--- src/rtl/btn_debounce_pkg.sv ---
// Shared types and helpers for the multi-channel button debouncer.
package btn_debounce_pkg;

    typedef enum logic [1:0] {
        st_low       = 2'd0,
        st_wait_high = 2'd1,
        st_high      = 2'd2,
        st_wait_low  = 2'd3
    } btn_state_e;

    // Counter width for a counter that must hold values 0..n-1 (never below 1 bit).
    function automatic int cnt_width(input int n);
        return (n < 2) ? 1 : $clog2(n);
    endfunction

endpackage

--- src/rtl/btn_debounce_ch.sv ---
// One debounced button channel: 2-flop synchroniser, four-state debounce FSM,
// edge pulses and (with BTN_LONG_PRESS_EN defined) a saturating hold counter.
module btn_debounce_ch
    import btn_debounce_pkg::*;
#(
    parameter int DEBOUNCE_CYCLES = 16
`ifdef BTN_LONG_PRESS_EN
    ,
    parameter int LONG_PRESS_CYCLES = 1000
`endif
) (
    input  logic       i_clk,
    input  logic       i_reset,
    input  logic       i_btn,
    output logic       o_out,
    output logic       o_press,
    output logic       o_release,
    output logic       o_long_press,
    output btn_state_e o_state
);

    localparam logic [1:0] ST_LOW       = st_low;
    localparam logic [1:0] ST_WAIT_HIGH = st_wait_high;
    localparam logic [1:0] ST_HIGH      = st_high;
    localparam logic [1:0] ST_WAIT_LOW  = st_wait_low;

    localparam int CNT_W = cnt_width(DEBOUNCE_CYCLES);
    // The stored count tops out one below the acceptance value: the accepting
    // edge is the one whose increment would reach DEBOUNCE_CYCLES-1.
    localparam logic [CNT_W-1:0] CNT_LAST = CNT_W'(DEBOUNCE_CYCLES - 2);

    logic             r_sync1;
    logic             r_sync2;
    logic [1:0]       r_state;
    logic [CNT_W-1:0] r_cnt;
    logic             r_out;
    logic             r_press;
    logic             r_release;

    logic [1:0]       w_next_state;
    logic [CNT_W-1:0] w_next_cnt;
    logic             w_rise;
    logic             w_fall;

    always_comb begin
        w_next_state = r_state;
        w_next_cnt   = r_cnt;
        case (r_state)
            ST_LOW: begin
                if (r_sync2) begin
                    w_next_state = ST_WAIT_HIGH;
                    w_next_cnt   = '0;
                end
            end
            ST_WAIT_HIGH: begin
                if (!r_sync2) begin
                    w_next_state = ST_LOW;
                    w_next_cnt   = '0;
                end else if (r_cnt == CNT_LAST) begin
                    w_next_state = ST_HIGH;
                    w_next_cnt   = '0;
                end else begin
                    w_next_cnt = r_cnt + CNT_W'(1);
                end
            end
            ST_HIGH: begin
                if (!r_sync2) begin
                    w_next_state = ST_WAIT_LOW;
                    w_next_cnt   = '0;
                end
            end
            ST_WAIT_LOW: begin
                if (r_sync2) begin
                    w_next_state = ST_HIGH;
                    w_next_cnt   = '0;
                end else if (r_cnt == CNT_LAST) begin
                    w_next_state = ST_LOW;
                    w_next_cnt   = '0;
                end else begin
                    w_next_cnt = r_cnt + CNT_W'(1);
                end
            end
            default: begin
                w_next_state = ST_LOW;
                w_next_cnt   = '0;
            end
        endcase
    end

    assign w_rise = (r_state == ST_WAIT_HIGH) && (w_next_state == ST_HIGH);
    assign w_fall = (r_state == ST_WAIT_LOW)  && (w_next_state == ST_LOW);

    always_ff @(posedge i_clk) begin
        if (i_reset) begin
            r_sync1   <= 1'b0;
            r_sync2   <= 1'b0;
            r_state   <= ST_LOW;
            r_cnt     <= '0;
            r_out     <= 1'b0;
            r_press   <= 1'b0;
            r_release <= 1'b0;
        end else begin
            r_sync1   <= i_btn;
            r_sync2   <= r_sync1;
            r_state   <= w_next_state;
            r_cnt     <= w_next_cnt;
            r_out     <= (w_next_state == ST_HIGH) || (w_next_state == ST_WAIT_LOW);
            r_press   <= w_rise;
            r_release <= w_fall;
        end
    end

    assign o_out     = r_out;
    assign o_press   = r_press;
    assign o_release = r_release;
    assign o_state   = btn_state_e'(r_state);

`ifdef BTN_LONG_PRESS_EN
    localparam int                HOLD_W    = cnt_width(LONG_PRESS_CYCLES + 1);
    localparam logic [HOLD_W-1:0] HOLD_MAX  = HOLD_W'(LONG_PRESS_CYCLES);
    localparam logic [HOLD_W-1:0] HOLD_LAST = HOLD_W'(LONG_PRESS_CYCLES - 1);

    logic [HOLD_W-1:0] r_hold;
    logic              r_long;

    // Hold count saturates at LONG_PRESS_CYCLES so the pulse fires once per press.
    always_ff @(posedge i_clk) begin
        if (i_reset) begin
            r_hold <= '0;
            r_long <= 1'b0;
        end else if (w_rise) begin
            r_hold <= '0;
            r_long <= 1'b0;
        end else if (((r_state == ST_HIGH) || (r_state == ST_WAIT_LOW)) && (r_hold != HOLD_MAX)) begin
            r_hold <= r_hold + HOLD_W'(1);
            r_long <= (r_hold == HOLD_LAST);
        end else begin
            r_long <= 1'b0;
        end
    end

    assign o_long_press = r_long;
`else
    assign o_long_press = 1'b0;
`endif

endmodule

--- src/rtl/multi_btn_debounce.sv ---
// NUM_CH independent debounced button channels. Define BTN_LONG_PRESS_EN to
// enable per-channel long-press detection; otherwise long_press is tied low.
module multi_btn_debounce
    import btn_debounce_pkg::*;
#(
    parameter int NUM_CH            = 4,
    parameter int DEBOUNCE_CYCLES   = 16,
    parameter int LONG_PRESS_CYCLES = 1000
) (
    input  logic                clk,
    input  logic                reset,
    input  logic [NUM_CH-1:0]   btn,
    output logic [NUM_CH-1:0]   out,
    output logic [NUM_CH-1:0]   press,
    output logic [NUM_CH-1:0]   o_release,   // "release" is a reserved word
    output logic [NUM_CH-1:0]   long_press,
    output logic [2*NUM_CH-1:0] o_dbg_state
);

    if (NUM_CH < 1 || NUM_CH > 32) begin : g_bad_num_ch
        $error("multi_btn_debounce: NUM_CH must be 1..32");
    end
    if (DEBOUNCE_CYCLES < 2 || DEBOUNCE_CYCLES > 65535) begin : g_bad_debounce
        $error("multi_btn_debounce: DEBOUNCE_CYCLES must be 2..65535");
    end
    if (LONG_PRESS_CYCLES <= DEBOUNCE_CYCLES) begin : g_bad_long
        $error("multi_btn_debounce: LONG_PRESS_CYCLES must exceed DEBOUNCE_CYCLES");
    end

    for (genvar i = 0; i < NUM_CH; i++) begin : g_ch
        btn_state_e w_state;

        btn_debounce_ch #(
            .DEBOUNCE_CYCLES  (DEBOUNCE_CYCLES)
`ifdef BTN_LONG_PRESS_EN
            ,
            .LONG_PRESS_CYCLES(LONG_PRESS_CYCLES)
`endif
        ) u_ch (
            .i_clk       (clk),
            .i_reset     (reset),
            .i_btn       (btn[i]),
            .o_out       (out[i]),
            .o_press     (press[i]),
            .o_release   (o_release[i]),
            .o_long_press(long_press[i]),
            .o_state     (w_state)
        );

        assign o_dbg_state[2*i +: 2] = w_state;
    end

endmodule

--- config.mk ---
export PLATFORM = asap7
export DESIGN_NAME = multi_btn_debounce
export DESIGN_NICKNAME = d
export VERILOG_FILES = /design/src/rtl/btn_debounce_pkg.sv /design/src/rtl/btn_debounce_ch.sv /design/src/rtl/multi_btn_debounce.sv
export SDC_FILE = /design/constraint.sdc
export NUM_CORES = 1
export LEC_CHECK = 0
export BUFFER_PORTS_ARGS = -buffer_cell BUFx3_ASAP7_75t_R
export CAP_MARGIN = 10
export CELL_PAD_IN_SITES_DETAIL_PLACEMENT = 1
export CELL_PAD_IN_SITES_GLOBAL_PLACEMENT = 2
export CORE_MARGIN = 3
export CORE_UTILIZATION = 37
export CORNER = TC
export DETAILED_ROUTE_END_ITERATION = 10
export PLACE_DENSITY_LB_ADDON = 0.1
export SLEW_MARGIN = 25
export SYNTH_ARGS = -nofsm -noshare
export SYNTH_HDL_FRONTEND = slang
export SYNTH_SLANG_ARGS = --single-unit
--- constraint.sdc ---
# times in ps, capacitances in fF
create_clock -name clk -period 240 [get_ports clk]
set_input_delay 24 -clock clk [delete_from_list [all_inputs] [get_ports clk]]
set_output_delay 24 -clock clk [all_outputs]
set_load 1 [all_outputs]
==> key figures, run 1 <==
CTS
  – TritonCTS clock tree: built
  – Resized Gates After CTS: 0
  – Root buffer cell: BUFx2
  – Number of setup buffers added after CTS: 0
  – CTS buffer count: 5
  – CTS Buffer Depth: 2
  – Clock Latency Late Sink: 53 ps
  – Clock tree sinks: 40
  – H-Tree Depth: 2
  – Worst-path clk slew: 36 ps

Placement
  – DP Wirelength: 421 um
  – Port buffer count: 25
  – Placed insts: 289
  – Setup WS pre-CTS: 23.9 ps
  – GP Congestion: 0.545

STA
  – TNS Setup: 0 ps
  – Max-slew headroom: 0.734
  – Fin crit share: 0.902
  – Hold_ws: 12.5 ps
  – Fin Clk Skew: 4.28 ps
  – Worst Tran Pin Value: 85.1 ps
  – Final hold vios: 0
  – Achievable Freq: 4.62 GHz
  – Fin worst setup slack: 23.5 ps
  – Crit path time final: 216 ps
  – Unrepaired setup endpoints after global routing: no
  – Slew Limit Fails: 0
  – # setup viols final: 0

Synthesis
  – Yosys synthesis warning count: 1
  – Unique cell type count in the Yosys netlist: 33
  – Syn_area_per_cell: 0.126 um2
  – Synth Register Bits: 40
  – Cells after Synth: 220
  – Seq/Total Area, Yosys: 0.420
  – Post-Syn Area: 27.8 um2

Critical path
  – Crit path largest cell delay: 73 ps
  – Flop2flop setup slack: 24 ps
  – FF-to-FF End: g_ch[2].u_ch.r_cnt[3]$_SDFFE_PP0P_
  – R2R Path Start: g_ch[2].u_ch.o_out$_SDFF_PP0_
  – Setup crit start kind: flip-flop
  – Crit Path Category: flip-flop to flip-flop
  – R2R depth: 4
  – Slowest cell on crit path: DFFHQNx1
  – Worst-path maximum fanout: 7
  – Critical path arrival: between 200 and 300 ps
  – CP Buf/Inv Count: 1
  – Critical Path End Type: flip-flop
  – Critical path's top delay family: flip-flops
  – Worst Path Required: 286 ps
  – Worst-path cell chain: XNOR2x1, OR5x1, AO221x1, INVx2

Power and ir drop
  – Switching share of power: 0.231
  – Tot Pwr: 324 uW
  – Combinational Power Share: 0.060
  – Peak supply drop: 2.06 mV
  – Sw Pwr: 74.9 uW
  – Internal Power: 249 uW
  – Leak Pwr: 0.0293 uW
  – Reg power frac: 0.618
  – Clock power share: 0.323
  – PD cells: 10200 nW/um2

Routing
  – WL M4: 41 um
  – WL final: 549 um
  – M3 wire len: 256 um
  – Highest Signal Layer: M5
  – Drt wl/cell: 1.81 um
  – Initial DRC count: 49
  – Vias per cell: 5.81
  – Wl on M2: 220 um
  – Drc violations: 0
  – Pre-antenna DRT Iters: 4
  – Final ANT Viol Nets: 0
  – Detailed-route via count: 1766

GRT
  – GRT Resource Usage Total: 0.0317
  – First-pass GRT wire length: 876 um
  – GRT Residual Overflow: 0
  – Largest net degree at the start of global routing: 16
  – Vias in the first global route: 1813

Floorplan
  – Boundary pin count: 30
  – Core area: 71.9 um2
  – Initial Utilization: 0.386
  – Die area: 215 um2
  – Row Count: 31
  – Die width: 14.7 um
  – Chip height: 14.7 um

Status
  – Outcome: complete, no violations

Finish
  – Commonest non-fill, non-tap cells in the layout: 40 x DFFHQNx1, 34 x BUFx3, 32 x INVx1
  – Final cell count without fillers: approximately 300
  – Commonest non-fill, non-tap cell in the layout: DFFHQNx1
  – Ant diodes: 0
  – Final-stage net count: between 200 and 250
  – Layout area overhead: 14.1%
  – Share of cells above drive strength 1: 0.351

Worst hold path
  – Hold Path End: g_ch[3].u_ch.r_sync2$_SDFF_PP0_
  – Hold Path Stages: 3
  – Hold Path Class: input port to flip-flop
  – Worst hold start: reset

Run
  – Max-cap violations: 0
logic make-up after synthesis:
kind of cell	after synthesis	share of synthesized area
AO/OA/AOI/OAI	34	0.151
XOR/XNOR	6	0.0352
buffers and inverters	65	0.137
flip-flops	40	0.420
other	1	0.00158
AND/OR/NAND/NOR	74	0.255
per-stage QoR:
stage	area [um2]	utilization
CTS	31.7	0.441
detailed placement	30.4	0.424
finish	31.7	0.441
global placement	30.4	0.424
floorplan	27.9	-
global route	31.7	0.441
state kept, by name, summed over array words and instances, names as in the netlist:
| register | cells |
|---|---|
| g_ch.u_ch.r_sync2 | 4 |
| g_ch.u_ch.r_cnt | 16 |
| g_ch.u_ch.o_out | 4 |
| g_ch.u_ch.o_release | 4 |
| g_ch.u_ch.r_sync1 | 4 |
| g_ch.u_ch.o_press | 4 |
| g_ch.u_ch.o_state | 4 |
metal layers:
metal  track usage  vias to the layer above
M1               -                      751
M2          0.0647                      927
M3          0.0609                       66
M4          0.0144                       22
M5          0.0150                        0
M6               0                        0
M7               0                        -
worst max-delay path by stage:
stage	from	slack [ps]	endpoint	depth (start not counted)
6_report	g_ch[2].u_ch.o_out$_SDFF_PP0_	24	g_ch[2].u_ch.r_cnt[3]$_SDFFE_PP0P_	4
3_3_place_gp	g_ch[2].u_ch.o_out$_SDFF_PP0_	29	g_ch[2].u_ch.r_cnt[3]$_SDFFE_PP0P_	4
2_1_floorplan	g_ch[1].u_ch.r_cnt[0]$_SDFFE_PP0P_	30	g_ch[1].u_ch.o_press$_SDFF_PP0_	4
4_1_cts	g_ch[2].u_ch.o_out$_SDFF_PP0_	22	g_ch[2].u_ch.r_cnt[3]$_SDFFE_PP0P_	4
3_5_place_dp	g_ch[1].u_ch.r_sync2$_SDFF_PP0_	24	g_ch[1].u_ch.r_cnt[1]$_SDFFE_PP0P_	4
5_1_grt	g_ch[3].u_ch.o_state[0]$_SDFF_PP0_	14	o_dbg_state[6]	2
final cells by class:
class / instances / area [um2]
flip-flops and latches: 40 / 11.7
well taps: 62 / 1.81
repair buffers: 42 / 3.56
multi-input cells: 114 / 12.2
clock buffers: 7 / 0.642
tie cells: 4 / 0.175
fillers: 470 / 40.2
inverters: 35 / 1.57
Yosys cell counts:
library cell,instances,area [um2]
XNOR2x1,1,0.175
OA221x2,1,0.233
OR3x1,9,0.787
AND5x1,1,0.117
OR4x1,7,0.714
AOI211x1,6,1.05
OR5x1,3,0.350
AND4x1,4,0.408
INVx2,3,0.175
OR2x2,1,0.0875
AOI21x1,3,0.350
NOR2x1,11,0.962
AO21x1,4,0.350
TIELOx1,1,0.0437
AO221x1,1,0.146
AND3x2,2,0.204
NOR3x1,2,0.321
OR4x2,1,0.117
BUFx2,27,1.97
NOR2x2,1,0.146
NAND2x1,8,0.700
OA211x2,5,0.583
DFFHQNx1,40,11.7
INVx1,32,1.40
AND2x2,5,0.437
OA21x2,10,1.02
AO32x1,1,0.117
AND4x2,2,0.233
AND3x1,17,1.49
OAI21x1,3,0.350
BUFx3,3,0.262
XNOR2x2,3,0.481
XOR2x2,2,0.321
power by group through the flow:
stage	clock network, uW	logic [uW]	registers, uW
6_report	105	19.3	200
5_1_grt	114	20.7	200
4_1_cts	108	19.6	200
3_5_place_dp	0	17.2	209
3_3_place_gp	0	16.9	209
2_1_floorplan	0	15.1	208
timing repair:
item,CTS,global route
hold endpoints to repair,4,0
hold buffers,8,0
endpoints found under the setup margin,0,0
worst reg2reg max path, delay by kind of cell (launching register included):
kind                      cells  stage delay (ps)
AOI/OAI and AO/OA             1               32
buffers and inverters         1                8
xor gates and xnor gates      1               44
DFF                           1               73
and+or+nand+nor               1               53
Power figures use the tool's default switching activity.
==> run 2, diff against run 1 <==
--- a/config.mk
+++ b/config.mk
@@ -7,14 +7,12 @@
 export LEC_CHECK = 0
 export BUFFER_PORTS_ARGS = -buffer_cell BUFx3_ASAP7_75t_R
 export CAP_MARGIN = 10
-export CELL_PAD_IN_SITES_DETAIL_PLACEMENT = 1
-export CELL_PAD_IN_SITES_GLOBAL_PLACEMENT = 2
 export CORE_MARGIN = 3
-export CORE_UTILIZATION = 37
+export CORE_UTILIZATION = 57
 export CORNER = TC
 export DETAILED_ROUTE_END_ITERATION = 10
-export PLACE_DENSITY_LB_ADDON = 0.1
-export SLEW_MARGIN = 25
+export PLACE_DENSITY = 0.81
+export SLEW_MARGIN = 20
 export SYNTH_ARGS = -nofsm -noshare
 export SYNTH_HDL_FRONTEND = slang
 export SYNTH_SLANG_ARGS = --single-unit
==> key figures, run 2 (synthesis results as in run 1) <==
Critical path
  – Worst-path cell chain: XNOR2x1, OR5x1, AO221x1, INVx2
  – CP Launch Point: g_ch[2].u_ch.o_out$_SDFF_PP0_
  – Worst-path maximum fanout: 7
  – Critical path depth: 4
  – Worst Path Required: 284 ps
  – Crit path largest cell delay: 74 ps
  – Slowest cell on crit path: DFFHQNx1
  – Flop2flop setup slack: approximately 19 ps
  – Critical path arrival: about 270 ps
  – R2R Path Start: g_ch[2].u_ch.o_out$_SDFF_PP0_
  – Critical Path End Type: flip-flop
  – FF-to-FF End: g_ch[2].u_ch.r_cnt[3]$_SDFFE_PP0P_
  – Setup crit end: g_ch[2].u_ch.r_cnt[3]$_SDFFE_PP0P_
  – CP Buf/Inv Count: 1
  – R2R depth: 4
  – Setup crit start kind: flip-flop
  – Crit Path Category: flip-flop to flip-flop
  – Critical path's top delay family: flip-flops

Routing
  – Wl on M2: 202 um
  – Detailed-route via count: approximately 1800
  – Initial DRC count: 79
  – Drt wl/cell: 1.60 um
  – Drc violations: 0
  – WL final: around 470 um
  – M3 wire len: 200 um
  – Final ANT Viol Nets: 0
  – Pre-antenna DRT Iters: 3
  – WL M4: 51 um
  – Vias per cell: 6.06

CTS
  – Resized Gates After CTS: 0
  – TritonCTS clock tree: built
  – CTS Buffer Depth: 2
  – H-Tree Depth: 2
  – Clock Latency Late Sink: 55 ps
  – Worst-path clk slew: around 39 ps
  – Number of setup buffers added after CTS: 0
  – Clock tree sinks: 40
  – Root buffer cell: BUFx2
  – CTS buffer count: 5
  – # hold bufs at CTS: 8

Placement
  – DP Wirelength: 352 um
  – GP Congestion: 0.512
  – Port buffer count: 25
  – Setup WS pre-CTS: approximately 26 ps

STA
  – TNS Setup: 0 ps
  – # setup viols final: 0
  – Unrepaired setup endpoints after global routing: no
  – Hold_ws: 6.55 ps
  – Worst Tran Pin Value: 83.0 ps
  – Slew Limit Fails: 0
  – Fin crit share: 0.921
  – Achievable Freq: 4.52 GHz
  – Fin worst setup slack: 18.9 ps
  – Max-slew headroom: 0.741
  – Final hold vios: 0
  – Crit path time final: 221 ps
  – Fin Clk Skew: 5.53 ps

Floorplan
  – Die area: between 150 and 200 um2
  – Die width: about 13 um
  – Boundary pin count: 30
  – Chip height: about 13 um
  – Row Count: 24
  – Initial Utilization: 0.620
  – Core area: 44.8 um2

Finish
  – Commonest non-fill, non-tap cell in the layout: DFFHQNx1
  – Ant diodes: 0
  – Fill cells: around 230
  – Max reg flops: 16
  – Commonest non-fill, non-tap cells in the layout: 40 x DFFHQNx1, 34 x BUFx3, 32 x INVx1
  – Final-stage net count: 249
  – Layout area overhead: 14.7%
  – Top reg by flops: g_ch.u_ch.r_cnt
  – Share of cells above drive strength 1: 0.357

Power and ir drop
  – Leak Pwr: a little over 0.03 uW
  – PD cells: 11600 nW/um2
  – Peak supply drop: 2.97 mV

Run
  – Max-cap violations: 0

Worst hold path
  – Hold Path Class: input port to flip-flop

GRT
  – GRT Residual Overflow: 0
  – Largest net degree at the start of global routing: 16
  – First-pass GRT wire length: 748 um
  – Vias in the first global route: around 1600
  – GRT Resource Usage Total: 0.0348

Status
  – Outcome: complete, no violations
-- run 2: cell types whose count changed in the layout (fill, tap and decap cells not counted), sizes merged --
cell | before | now
BUF | 49 | 50
INV | 35 | 36
-- run 2: worst min-delay path by stage --
stage / startpoint / endpoint / slack, ps / cells past startpoint
after floorplan: btn[0] / g_ch[0].u_ch.r_sync1$_SDFF_PP0_ / 30 / 1
after global routing: reset / g_ch[1].u_ch.r_cnt[3]$_SDFFE_PP0P_ / 6 / 3
after global placement: btn[3] / g_ch[3].u_ch.r_sync1$_SDFF_PP0_ / 45 / 2
after detailed placement: btn[3] / g_ch[3].u_ch.r_sync1$_SDFF_PP0_ / 46 / 2
after CTS: reset / g_ch[1].u_ch.r_cnt[3]$_SDFFE_PP0P_ / 6 / 3
final: reset / g_ch[2].u_ch.r_cnt[2]$_SDFFE_PP0P_ / 7 / 3
-- run 2: worst min-delay path, delay by kind of cell --
family / cells / cell delay [ps]
simple gates: 1 / 23
buf+inv: 2 / 34
-- run 2: report_power, final --
group	switching, uW	total [uW]	internal [uW]
combinational	10.1	19.3	9.15
clock	67.2	149	81.5
sequential	2.69	200	197
total	80.0	368	288
-- run 2: stage by stage --
stage	total power [uW]	instances	cell area, um2	utilization
6_report	368	292	31.8	0.711
5_1_grt	378	292	31.8	0.711
4_1_cts	370	292	31.8	0.711
3_5_place_dp	226	276	30.2	0.674
3_3_place_gp	226	276	30.2	0.674
2_1_floorplan	223	223	27.9	-
-- run 2: routing by layer --
layer	global-route usage	up-vias	part of all wire
M1	-	755	-
M2	0.0800	922	0.43
M3	0.0582	75	0.43
M4	0.0209	18	0.11
M5	0.0121	0	0.028
M6	0	0	0
M7	0	-	0
-- run 2: cell type report --
type | instances | area [um2] | area share
Timing Repair Buffer | 43 | 3.70 | 0.116
Multi-Input combinational cell | 114 | 12.2 | 0.385
Sequential cell | 40 | 11.7 | 0.366
Inverter | 35 | 1.57 | 0.0495
Tie cell | 4 | 0.175 | 0.00549
Clock buffer | 7 | 1.01 | 0.0316
Clock inverter | 1 | 0.0729 | 0.00229
Tap cell | 48 | 1.40 | 0.0440
